==> config.mk <==
export PLATFORM = asap7
export DESIGN_NAME = pulse_record_reader
export DESIGN_NICKNAME = d
export VERILOG_FILES = /design/src/rtl/pulse_record_reader.sv
export SDC_FILE = /design/constraint.sdc
export NUM_CORES = 1
export LEC_CHECK = 0
export BUFFER_PORTS_ARGS = -buffer_cell BUFx2_ASAP7_75t_R
export CAP_MARGIN = 30
export CORE_UTILIZATION = 50
export CORNER = BC
export DETAILED_ROUTE_END_ITERATION = 7
export HOLD_SLACK_MARGIN = 3.0
export PLACE_DENSITY = 0.71
export SLEW_MARGIN = 10
export SYNTH_ARGS = -nofsm -noshare
export SYNTH_HDL_FRONTEND = slang
export SYNTH_SLANG_ARGS = --single-unit
==> constraint.sdc <==
# times in ps, capacitances in fF
create_clock -name adc_clk -period 350 [get_ports adc_clk]
set_input_delay 70 -clock adc_clk [delete_from_list [all_inputs] [get_ports adc_clk]]
set_output_delay 70 -clock adc_clk [all_outputs]
set_load 1 [all_outputs]
==> src/rtl/pulse_record_reader.sv <==
// Streams a completed pulse record out of BRAM port B into an AXI-Stream.
// Optional header word enabled by defining PULSE_READER_HEADER_EN.
module pulse_record_reader #(
  parameter int RD_LATENCY = 1,
  parameter int FIFO_DEPTH = 4
) (
  input  logic        adc_clk,
  input  logic        adc_rst,
  input  logic        pulse_data_valid,
  input  logic [10:0] record_len,
  output logic [12:0] ram_addrb,
  output logic        ram_enb,
  input  logic [31:0] ram_doutb,
  output logic [31:0] m_tdata,
  output logic        m_tvalid,
  input  logic        m_tready,
  output logic        m_tlast,
  output logic        busy,
  output logic        overflow
);

  localparam int PW = $clog2(FIFO_DEPTH);
  localparam int CW = PW + 1;
  localparam int OW = CW + 2;

`ifdef PULSE_READER_HEADER_EN
  localparam bit HDR_EN = 1'b1;
`else
  localparam bit HDR_EN = 1'b0;
`endif

  typedef enum logic [1:0] {
    ST_IDLE,
    ST_READ,
    ST_DRAIN
  } state_t;

  state_t state_q, state_d;
  logic [10:0] len_q, len_d;
  logic [10:0] word_cnt_q, word_cnt_d;
  logic [12:0] addr_q, addr_d;
  logic enb_q, enb_d;
  logic rlast_q, rlast_d;
  logic ovf_q, ovf_d;
  logic [RD_LATENCY-1:0] vld_q, vld_d;
  logic [RD_LATENCY-1:0] lst_q, lst_d;
  logic [PW-1:0] wr_ptr_q, wr_ptr_d;
  logic [PW-1:0] rd_ptr_q, rd_ptr_d;
  logic [CW-1:0] cnt_q, cnt_d;
  logic [32:0] mem_q [FIFO_DEPTH];

  logic push, pop, hdr_push, credit;
  logic [32:0] push_word, hdr_word;
  logic [OW-1:0] occ;

  assign m_tvalid  = (cnt_q != '0);
  assign m_tdata   = m_tvalid ? mem_q[rd_ptr_q][31:0] : 32'h0;
  assign m_tlast   = m_tvalid & mem_q[rd_ptr_q][32];
  assign pop       = m_tvalid & m_tready;
  assign ram_enb   = enb_q;
  assign ram_addrb = addr_q;
  assign busy      = (state_q != ST_IDLE);
  assign overflow  = ovf_q;
  assign hdr_word  = {record_len == 11'd0, 16'hA55A, 5'b0, record_len};

  // Credit: words buffered + words on the bus/in flight must leave room
  always_comb begin
    occ = OW'(cnt_q) + OW'(enb_q);
    for (int i = 0; i < RD_LATENCY; i++) begin
      occ = occ + OW'(vld_q[i]);
    end
    credit = (occ < OW'(FIFO_DEPTH));
  end

  // Record sequencing: accept strobes, issue reads, wait for the last beat
  always_comb begin
    state_d    = state_q;
    len_d      = len_q;
    word_cnt_d = word_cnt_q;
    addr_d     = addr_q;
    enb_d      = 1'b0;
    rlast_d    = 1'b0;
    hdr_push   = 1'b0;
    ovf_d      = pulse_data_valid & (state_q != ST_IDLE);
    unique case (1'b1)
      state_q == ST_IDLE: begin
        if (pulse_data_valid && (HDR_EN || record_len != 11'd0)) begin
          len_d      = record_len;
          word_cnt_d = 11'd0;
          hdr_push   = HDR_EN;
          state_d    = (record_len == 11'd0) ? ST_DRAIN : ST_READ;
        end
      end
      state_q == ST_READ: begin
        if (credit) begin
          enb_d      = 1'b1;
          addr_d     = {word_cnt_q, 2'b00};
          word_cnt_d = word_cnt_q + 11'd1;
          rlast_d    = (word_cnt_q == len_q - 11'd1);
          if (rlast_d) state_d = ST_DRAIN;
        end
      end
      state_q == ST_DRAIN: begin
        if (pop && m_tlast) state_d = ST_IDLE;
      end
      default: state_d = ST_IDLE;
    endcase
  end

  // Read-return tracking and FIFO pointer bookkeeping
  always_comb begin
    vld_d[0] = enb_q;
    lst_d[0] = rlast_q;
    for (int i = 1; i < RD_LATENCY; i++) begin
      vld_d[i] = vld_q[i-1];
      lst_d[i] = lst_q[i-1];
    end
    push      = vld_q[RD_LATENCY-1] | hdr_push;
    push_word = hdr_push ? hdr_word
                         : {lst_q[RD_LATENCY-1], ram_doutb};
    wr_ptr_d  = wr_ptr_q + PW'(push);
    rd_ptr_d  = rd_ptr_q + PW'(pop);
    cnt_d     = cnt_q + CW'(push) - CW'(pop);
  end

  // State, counters and in-flight pipeline
  always_ff @(posedge adc_clk) begin
    if (adc_rst) begin
      state_q    <= ST_IDLE;
      len_q      <= '0;
      word_cnt_q <= '0;
      addr_q     <= '0;
      enb_q      <= 1'b0;
      rlast_q    <= 1'b0;
      ovf_q      <= 1'b0;
      vld_q      <= '0;
      lst_q      <= '0;
      wr_ptr_q   <= '0;
      rd_ptr_q   <= '0;
      cnt_q      <= '0;
    end else begin
      state_q    <= state_d;
      len_q      <= len_d;
      word_cnt_q <= word_cnt_d;
      addr_q     <= addr_d;
      enb_q      <= enb_d;
      rlast_q    <= rlast_d;
      ovf_q      <= ovf_d;
      vld_q      <= vld_d;
      lst_q      <= lst_d;
      wr_ptr_q   <= wr_ptr_d;
      rd_ptr_q   <= rd_ptr_d;
      cnt_q      <= cnt_d;
    end
  end

  // FIFO storage; occupancy alone decides what is valid
  always_ff @(posedge adc_clk) begin
    if (push) mem_q[wr_ptr_q] <= push_word;
  end

endmodule

# ---- Yosys cells after proc, flatten, opt, wreduce, memory -nomap -nowiden
# Memories as Yosys holds them, arrays and structs flattened. A register that Yosys moved wholly into a read port is not among the register bits.
# Cells that the tools add are included.
dict set report totals {
  latch_bits 0
  ram_bits 132
  register_bits 47
  in_bits 47
  word_cells 62
  n_memories 1
  out_inout_bits 50
  mem_bits_ro 0
}
dict set report op_classes {
  reduce_logical 14
  mul 0
  magnitude_cmp 1
  div_mod_pow 0
  eq_ne 7
  mux 14
  shift 0
  bitwise 5
  addsub 8
}
# memory words width read_ports rd_ports_with_merged_regs write_ports line_no
set memory_table {}
lappend memory_table {mem_q 4 33 1 1 1 50} ;# logic [32:0] mem_q [FIFO_DEPTH];
# op count
set op_table {}
lappend op_table {{$mux 32} 1}
lappend op_table {{$mux 11} 2}
lappend op_table {{$pmux 11 s2} 1}
lappend op_table {{$mux 2} 6}
lappend op_table {{$add 11x1->11 const B} 1}
lappend op_table {{$eq 11x11->1} 1}
lappend op_table {{$logic_not 11->1} 1}
lappend op_table {{$reduce_bool 11->1} 1}
lappend op_table {{$sub 11x1->11 const B} 1}
lappend op_table {{$ne 2x1->1 const B} 3}
lappend op_table {{$pmux 2 s3} 1}
lappend op_table {{$add 4x1->5} 1}
lappend op_table {{$lt 5x3->1 const B} 1}
lappend op_table {{$add 2x1->2} 2}
lappend op_table {{$add 3x1->4} 1}
lappend op_table {{$reduce_and 2->1} 2}
lappend op_table {{$reduce_and 4->1} 1}
lappend op_table {{$reduce_bool 2->1} 2}
lappend op_table {{$add 3x1->3} 1}
lappend op_table {{$and 1x1->1} 3}
lappend op_table {{$mux 1} 3}
lappend op_table {{$reduce_and 3->1} 1}
lappend op_table {{$reduce_bool 3->1} 1}
lappend op_table {{$reduce_or 3->1} 1}
lappend op_table {{other kinds (8)} 10}

# ---- Logic depth before layout (Yosys ltp)
# Gate-level depths: netlist of the first run.
dict set report depth {
  ltp_word 5
  mapped_depth 9
  depth_no_buf 9
}

# ---- Worst setup path after synthesis of the first run
# OpenSTA, ideal clock, no wires.
dict set report synth_timing {
  path_type {reg-to-reg}
  from {register cnt_q[1]}
  to {register cnt_q[2]}
  arrival_ps 222.4
  required_time_ps 335.0
  setup_time_ps 15.0
  path_buffers 0
  path_stages_with_launch 10
  synth_period_minus_slack_ps 237.4
  setup_slack_ps 112.6
  path_cell_list {DFFHQNx1 -> NAND3x1 -> AND3x1 -> INVx1 -> OA21x2 -> OR2x2 -> FAx1 -> XOR2x2 -> XNOR2x2 -> AND2x2}
}
dict set report synth_via {
  elab_chain_cells 3
  word_cells_on_any_way 4
  cone_classes {add/sub (2); bitwise (1); reduce/logical (1)}
}
# element line_no
set synth_lines {}
lappend synth_lines {{from (decl)} 49} ;# logic [CW-1:0] cnt_q, cnt_d;
lappend synth_lines {{from (signal assigned)} 153} ;# cnt_q <= cnt_d;
lappend synth_lines {{parallel branches: the longest is 2 deep, another holds $add 3x1->3} -}
lappend synth_lines {{$sub 3x1->3 *} 123} ;# cnt_d = cnt_q + CW'(push) - CW'(pop);
# Every way passes the cells marked *.
# A chain may end at the register's enable or synchronous reset.

==> results of run 1 <==
==> layout by cell type, fill, tap and decap left out, drive strengths merged <==
cell    netlist  final
DFFHQN      179    179
AO21        140    140
NOR2        134    134
BUF          65    129
INV         103    110
NAND2        90     90
OA211        89     89
OA21         42     42
AND3         22     22
XNOR2        19     19
AND2         14     14
OR3          10     10
OR4           8      8
XOR2          5      5
OR2           3      3
AOI21         3      3
OAI21         3      3
NAND3         2      2
OA31          2      2
AOI211        2      2
AND4          2      2
OR5           2      2
TIELO         1      2
MAJ           1      1
AOI22         1      1
AND5          1      1
AO221         1      1
FA            1      1
==> worst max path at each step <==
| stage | start | endpoint | slack (ps) |
|---|---|---|---|
| detailed placement | record_len[10] | len_q[7] | 97 |
| floorplan | cnt_q[1] | cnt_q[2] | 113 |
| CTS | rd_ptr_q[0] | m_tlast | 32 |
| global route | rd_ptr_q[1] | m_tdata[31] | 20 |
| finish | rd_ptr_q[1] | m_tdata[7] | 30 |
| global placement | record_len[10] | len_q[7] | 100 |
==> metrics by stage <==
stage | worst slack, ps | util (%) | hold slack (ps)
2_1_floorplan | 113 | - | 32.8
3_3_place_gp | 100 | 53.4 | 33.8
3_5_place_dp | 96.7 | 53.4 | 33.8
4_1_cts | 31.7 | 55.9 | 16.2
5_1_grt | 19.7 | 55.9 | 13.7
6_report | 30.1 | 55.9 | 17.3
==> registers in the layout, indices dropped and copies added (netlist names) <==
name        count
overflow        1
state_q         2
lst_q           1
rd_ptr_q        2
wr_ptr_q        2
len_q          11
vld_q           1
mem_q         132
ram_addrb      11
word_cnt_q     11
ram_enb         1
lst_d           1
cnt_q           3
==> cell type report <==
type,instances,area [um2],share of cell area (%)
timing repair buffer,104,8.02,6.03
clock buffer,25,5.45,4.10
sequential,179,52.2,39.3
clock inverter,7,0.612,0.461
tap,114,3.32,2.50
tie,2,0.0875,0.0658
inverter,103,4.52,3.40
multi-input combinational,597,58.6,44.1
==> where the power goes <==
group          switching [W]  internal, W  leakage [nW]
registers           0.000105     0.000993          29.2
logic               0.000374     0.000526          52.0
clock network       0.000303     0.000451          5.71
total               0.000782      0.00197          86.9
==> cells by family (layout without fill, tap and decap cells) <==
logic type	count (synthesis)	count (layout)
simple gates	288	288
compound gates	283	283
flops	179	179
buf+inv	168	239
xor+xnor	24	24
fa+ha+maj	2	2
other cells	1	2
==> metal layers <==
layer,part of all wire (%),vias up
M5,3.4,0
M4,7.8,67
M6,0,0
M2,41,4110
M7,0,-
M3,48,323
M1,-,3231
==> metrics.md, run 1 <==
| Metric | Value |
|---|---|
| Pleak | 86.9 nW |
| Die area | 306 um2 |
| Area fraction of the dominant cell type after synthesis | 43.4% |
| Setup tns final | 0 ps |
| Sequential-to-total area share from yosys stat | 43.4% |
| Post-synthesis register bit count | between 150 and 200 |
| Reg2reg start | rd_ptr_q[0] |
| Final WL | 2050 um |
| M2 WL | 842 um |
| Post-CTS Repair Setup Buffers | 0 |
| XOR/XNOR Fraction of Synth Area | 3.23% |
| Routed vias | 7731 |
| CP Buf/Inv Count | 2 |
| M4 usage | 2.78% |
| CTS Buf Count | 17 |
| Final period util | 91.4% |
| Hold Vio Cnt, Final | 0 |
| Final Setup Violations | 0 |
| DR WL M3 | 982 um |
| IO Pins | 97 |
| Tmin final | between 300 and 400 ps |
| Share of cells above drive strength 1 | 31.4% |
| CTS Buffer Depth | 2 |
| CTS tree | done |
| M2 Use GR | 18.8% |
| CTS sink count | ~180 |
| CP top delay family | buffers and inverters |
| Commonest register cell after synthesis | DFFHQNx1 |
| Final max-slew violation count | 0 |
| Data arrival time of the worst path | 250 ps |
| Maximum VDD drop | 6280 uV |
| Largest net degree at the start of global routing | 96 |
| Status | finished, final reports clean |
| DR vias/cell | 6.84 |
| Max cap viols | 0 |
| Reg2reg setup slack | about 120 ps |
| Fin area | 133 um2 |
| Critical Path RT | 280 ps |
| FF-to-FF path depth | 7 |
| Worst Skew | 5.42 ps |
| Layout fillers | 1291 |
| Simple-gate share of the synthesized area | 21.4% |
| Post-synthesis compound-gate area fraction | 23.9% |
| Largest family of logic cells by synthesized area | compound AO/OA/AOI/OAI gates |
| Die Y | around 18 um |
| Drt first pass iters | 4 |
| ANT cells | 0 |
| Gr usage total | 8.30% |
| Avg WL per Cell | 1.82 um |
| Critical path capture point type | primary output |
| GRT Max-Usage Layer | M2 |
| DPL Wire Length | roughly 1300 um |
| Reg-to-reg endpoint | state_q[0] |
| Hold Path End | overflow |
| Top cells by count, synth | DFFHQNx1 (179), AO21x1 (140), NOR2x1 (133) |
| Placed Cells | 1099 |
| Syn Inst Count | 945 |
| Hold Startpoint | pulse_data_valid |
| Asr flop ratio synth | 0% |
| Cell area after synthesis | 120 um2 |
| Synth area leaders | DFFHQNx1 (43%), AO21x1 (10%), NOR2x1 (9.7%) |
| Initial DRC count | 190 |
| Rows | 57 |
| # hold bufs at CTS | 0 |
| Clock latency at the later pin of the worst-skew pair | around 66 ps |
| Post-synth cell types | 34 |
| Starting Density | 50.6% |
| Core Area | approximately 240 um2 |
| Worst Hold Class | input pin to flop |
| Most common cell in the netlist | DFFHQNx1 |
| Actual slew at the worst max-slew pin | 134 ps |
| First-pass GRT wire length | 3320 um |
| Port Buffers | 94 |
| Cell accounting for the most synthesized area | DFFHQNx1 |
| Pwr Total | 0.00275 W |
| CP max-delay cell | DFFHQNx3 |
| WS Path Type | flop to primary output |
| CP max stage delay | 50 ps |
| Area Overhead vs Synth | 10.6% |
| Routed Antenna Nets | 0 |
| Fin cells | 1131 |
| DRC viols | 0 |
| Synthesized area per cell | between 0.1 and 0.15 um2 |
| Clock slew at reported path FFs | 13 ps |
| Nets | 1052 |
| Critical path startpoint category | flop |
| DR WL M4 | 160 um |
| Crit-path max FO | 95 |
| CTS root buf | BUFx4 |
| Fmax | 3130 MHz |
| Worst hold path depth | 2 |
| Placed inst area | 127 um2 |
| CP Cell Sequence | BUFx6f -> NAND2x1 -> OA211x2 -> OA21x2 -> BUFx2 |
| GPL Wtd Cong | 0.539 |
| RSZ-0062 raised after global routing | no |
| Vias in the first global route | 7119 |
| Yosys warnings | 1 |
| Clock H-tree levels | 4 |
| Adder-cell area share of the yosys netlist | less than 1% |
| PD cells | 20700 nW/um2 |
| Gr ovfl total | 0 |
| Die width | 17.5 um |
| Worst path depth | 5 |
| Post-cts gate resize count | 0 |
| GR Layer Usage M3 | 16.6% |
| Rel. slew slack | 58.1% |
No activity file was read; power rests on OpenSTA's default activity.
==> run 2, diff against run 1 <==
==> constraint.sdc (replaced) <==
# times in ps, capacitances in fF
create_clock -name adc_clk -period 370 [get_ports adc_clk]
set_input_delay 74 -clock adc_clk [delete_from_list [all_inputs] [get_ports adc_clk]]
set_output_delay 74 -clock adc_clk [all_outputs]
set_load 1 [all_outputs]
==> run 2 against run 1 <==
Net effect:
- worst hold slack gained 4.8 ps
- first-iteration DRC count is 11% lower
- clock skew down 0.37 ps
- wire length grew 1.8%
- sequential power is 5% lower
- total power is 2.7% lower
- clock power increased by 4.6%
- combinational power is 6.2% lower
- die area stayed put
- critical path type unchanged
==> metrics.md, run 2 (same netlist as run 1, synthesis figures left out) <==
| Metric | Value |
|---|---|
| Drt first pass iters | 4 |
| Status | finished, final reports clean |
| CP Capture Point | m_tdata[17] |
| Vias in the first global route | 7216 |
| Reg2reg start | rd_ptr_q[0] |
| Core Area | 238 um2 |
| Max cap viols | 0 |
| Critical Path RT | 296 ps |
| IO Pins | 97 |
| Routed vias | 7798 |
| DPL Wire Length | roughly 1300 um |
| Avg WL per Cell | between 1.5 and 2 um |
| CP Buf/Inv Count | 2 |
| Final period util | just over 90% |
| Final Setup Violations | 0 |
| Hold Vio Cnt, Final | 0 |
| Die area | 306 um2 |
| Setup crit start | rd_ptr_q[1] |
| Reg2reg setup slack | ~120 ps |
| CTS sink count | 179 |
| Fin area | between 100 and 150 um2 |
| WS Path Type | flop to primary output |
| Largest register FFs | 132 |
| GPL Wtd Cong | 0.538 |
| DRC viols | 0 |
| Final max-slew violation count | 0 |
| CTS tree | done |
| Crit-path max FO | 47 |
| CP Cell Sequence | BUFx6f -> NAND2x1 -> OA211x2 -> OA21x2 -> BUFx2 |
| Pwr Total | approximately 0.0027 W |
| Post-cts gate resize count | 0 |
| CTS Buf Count | 17 |
| Final WL | roughly 2100 um |
| Fmax | about 2900 MHz |
| Rows | 57 |
| Worst Skew | 5.05 ps |
| Die width | about 18 um |
| Initial DRC count | 170 |
| Gr ovfl total | 0 |
| Placed Cells | 1100 |
| Data arrival time of the worst path | between 200 and 300 ps |
| Final core occ | between 50% and 60% |
| Port Buffers | 94 |
| ANT cells | 0 |
| Fin cells | 1132 |
| Tmin final | 345 ps |
| Worst Hold Class | input pin to flop |
| Critical path startpoint category | flop |
| Die Y | around 18 um |
| First-pass GRT wire length | 3360 um |
| CTS root buf | BUFx4 |
| FF-to-FF path depth | 6 |
| Nets | approximately 1100 |
| Post-CTS Repair Setup Buffers | 0 |
| CP top delay family | flip-flops |
| Pleak | 88.1 nW |
| Share of cells above drive strength 1 | 31.4% |
| CP max stage delay | 81 ps |
| Reg-to-reg endpoint | state_q[0] |
| RSZ-0062 raised after global routing | no |
| DR vias/cell | 6.89 |
| PD cells | 19900 nW/um2 |
| Actual slew at the worst max-slew pin | around 170 ps |
| Worst path depth | 5 |
| Rel. slew slack | 47.1% |
| Gr usage total | 8.38% |
| Setup tns final | 0 ps |
| Critical path capture point type | primary output |
| Largest net degree at the start of global routing | 48 |
| Placed inst area | 127 um2 |
| CP max-delay cell | DFFHQNx3 |
| # hold bufs at CTS | 0 |
| Clock slew at reported path FFs | about 14 ps |
| Clock latency at the later pin of the worst-skew pair | 64 ps |
| Clock H-tree levels | 4 |
| Routed Antenna Nets | 0 |
| Starting Density | 50.6% |
| Most frequent cells in the layout | DFFHQNx1 (178), AO21x1 (140), NOR2x1 (133) |
| Commonest non-fill, non-tap cell in the layout | DFFHQNx1 |
| Area Overhead vs Synth | 12.0% |
| Maximum VDD drop | between 5000 and 6000 uV |
| CTS Buffer Depth | 2 |
| Reg with most FFs | mem_q |
## run 2: changes by cell type in the layout (fill, tap and decap cells not counted), sizes merged
cell and delta:
INV -2, CKINVDC +4, BUF -1
## run 2: how the worst min path moves through the flow
| stage | end | cells after the start | slack [ps] | start |
|---|---|---|---|---|
| after floorplan | lst_q | 1 | 33 | lst_d |
| after global placement | lst_q | 1 | 34 | lst_d |
| after detailed placement | lst_q | 1 | 34 | lst_d |
| after CTS | overflow | 2 | 21 | pulse_data_valid |
| after global routing | overflow | 2 | 17 | pulse_data_valid |
| final | overflow | 2 | 22 | pulse_data_valid |
## run 2: metrics by stage
stage	setup slack, ps	hold WS [ps]
3_3_place_gp	96.2	34.1
6_report	25.1	22.1
5_1_grt	14.7	17.5
3_5_place_dp	96.2	34.4
4_1_cts	28.2	20.7
2_1_floorplan	133	32.8
## run 2: final cells by class
type                       instances  area, um2
clock buffer                      23       5.79
clock inverter                     9       1.87
fill                            1263        103
inverter                         103       4.52
multi-input combinational        597       58.6
sequential                       179       52.2
tap                              114       3.32
tie                                2     0.0875
timing repair buffer             105       8.16
## run 2: power by group
group | switching, W | total [W] | leakage (nW) | internal (W)
registers | 0.000106 | 0.00104 | 29.2 | 0.000938
clock network | 0.000316 | 0.000790 | 6.56 | 0.000474
logic | 0.000348 | 0.000844 | 52.4 | 0.000496
total | 0.000770 | 0.00268 | 88.1 | 0.00191
## run 2: per-layer routing
metal	global-route usage [%]	routed length [um]	up-vias
M3	17.0	1020	289
M2	19.0	862	4202
M1	-	-	3234
M4	2.58	141	73
M7	0	0	-
M5	2.43	69	0
M6	0	0	0
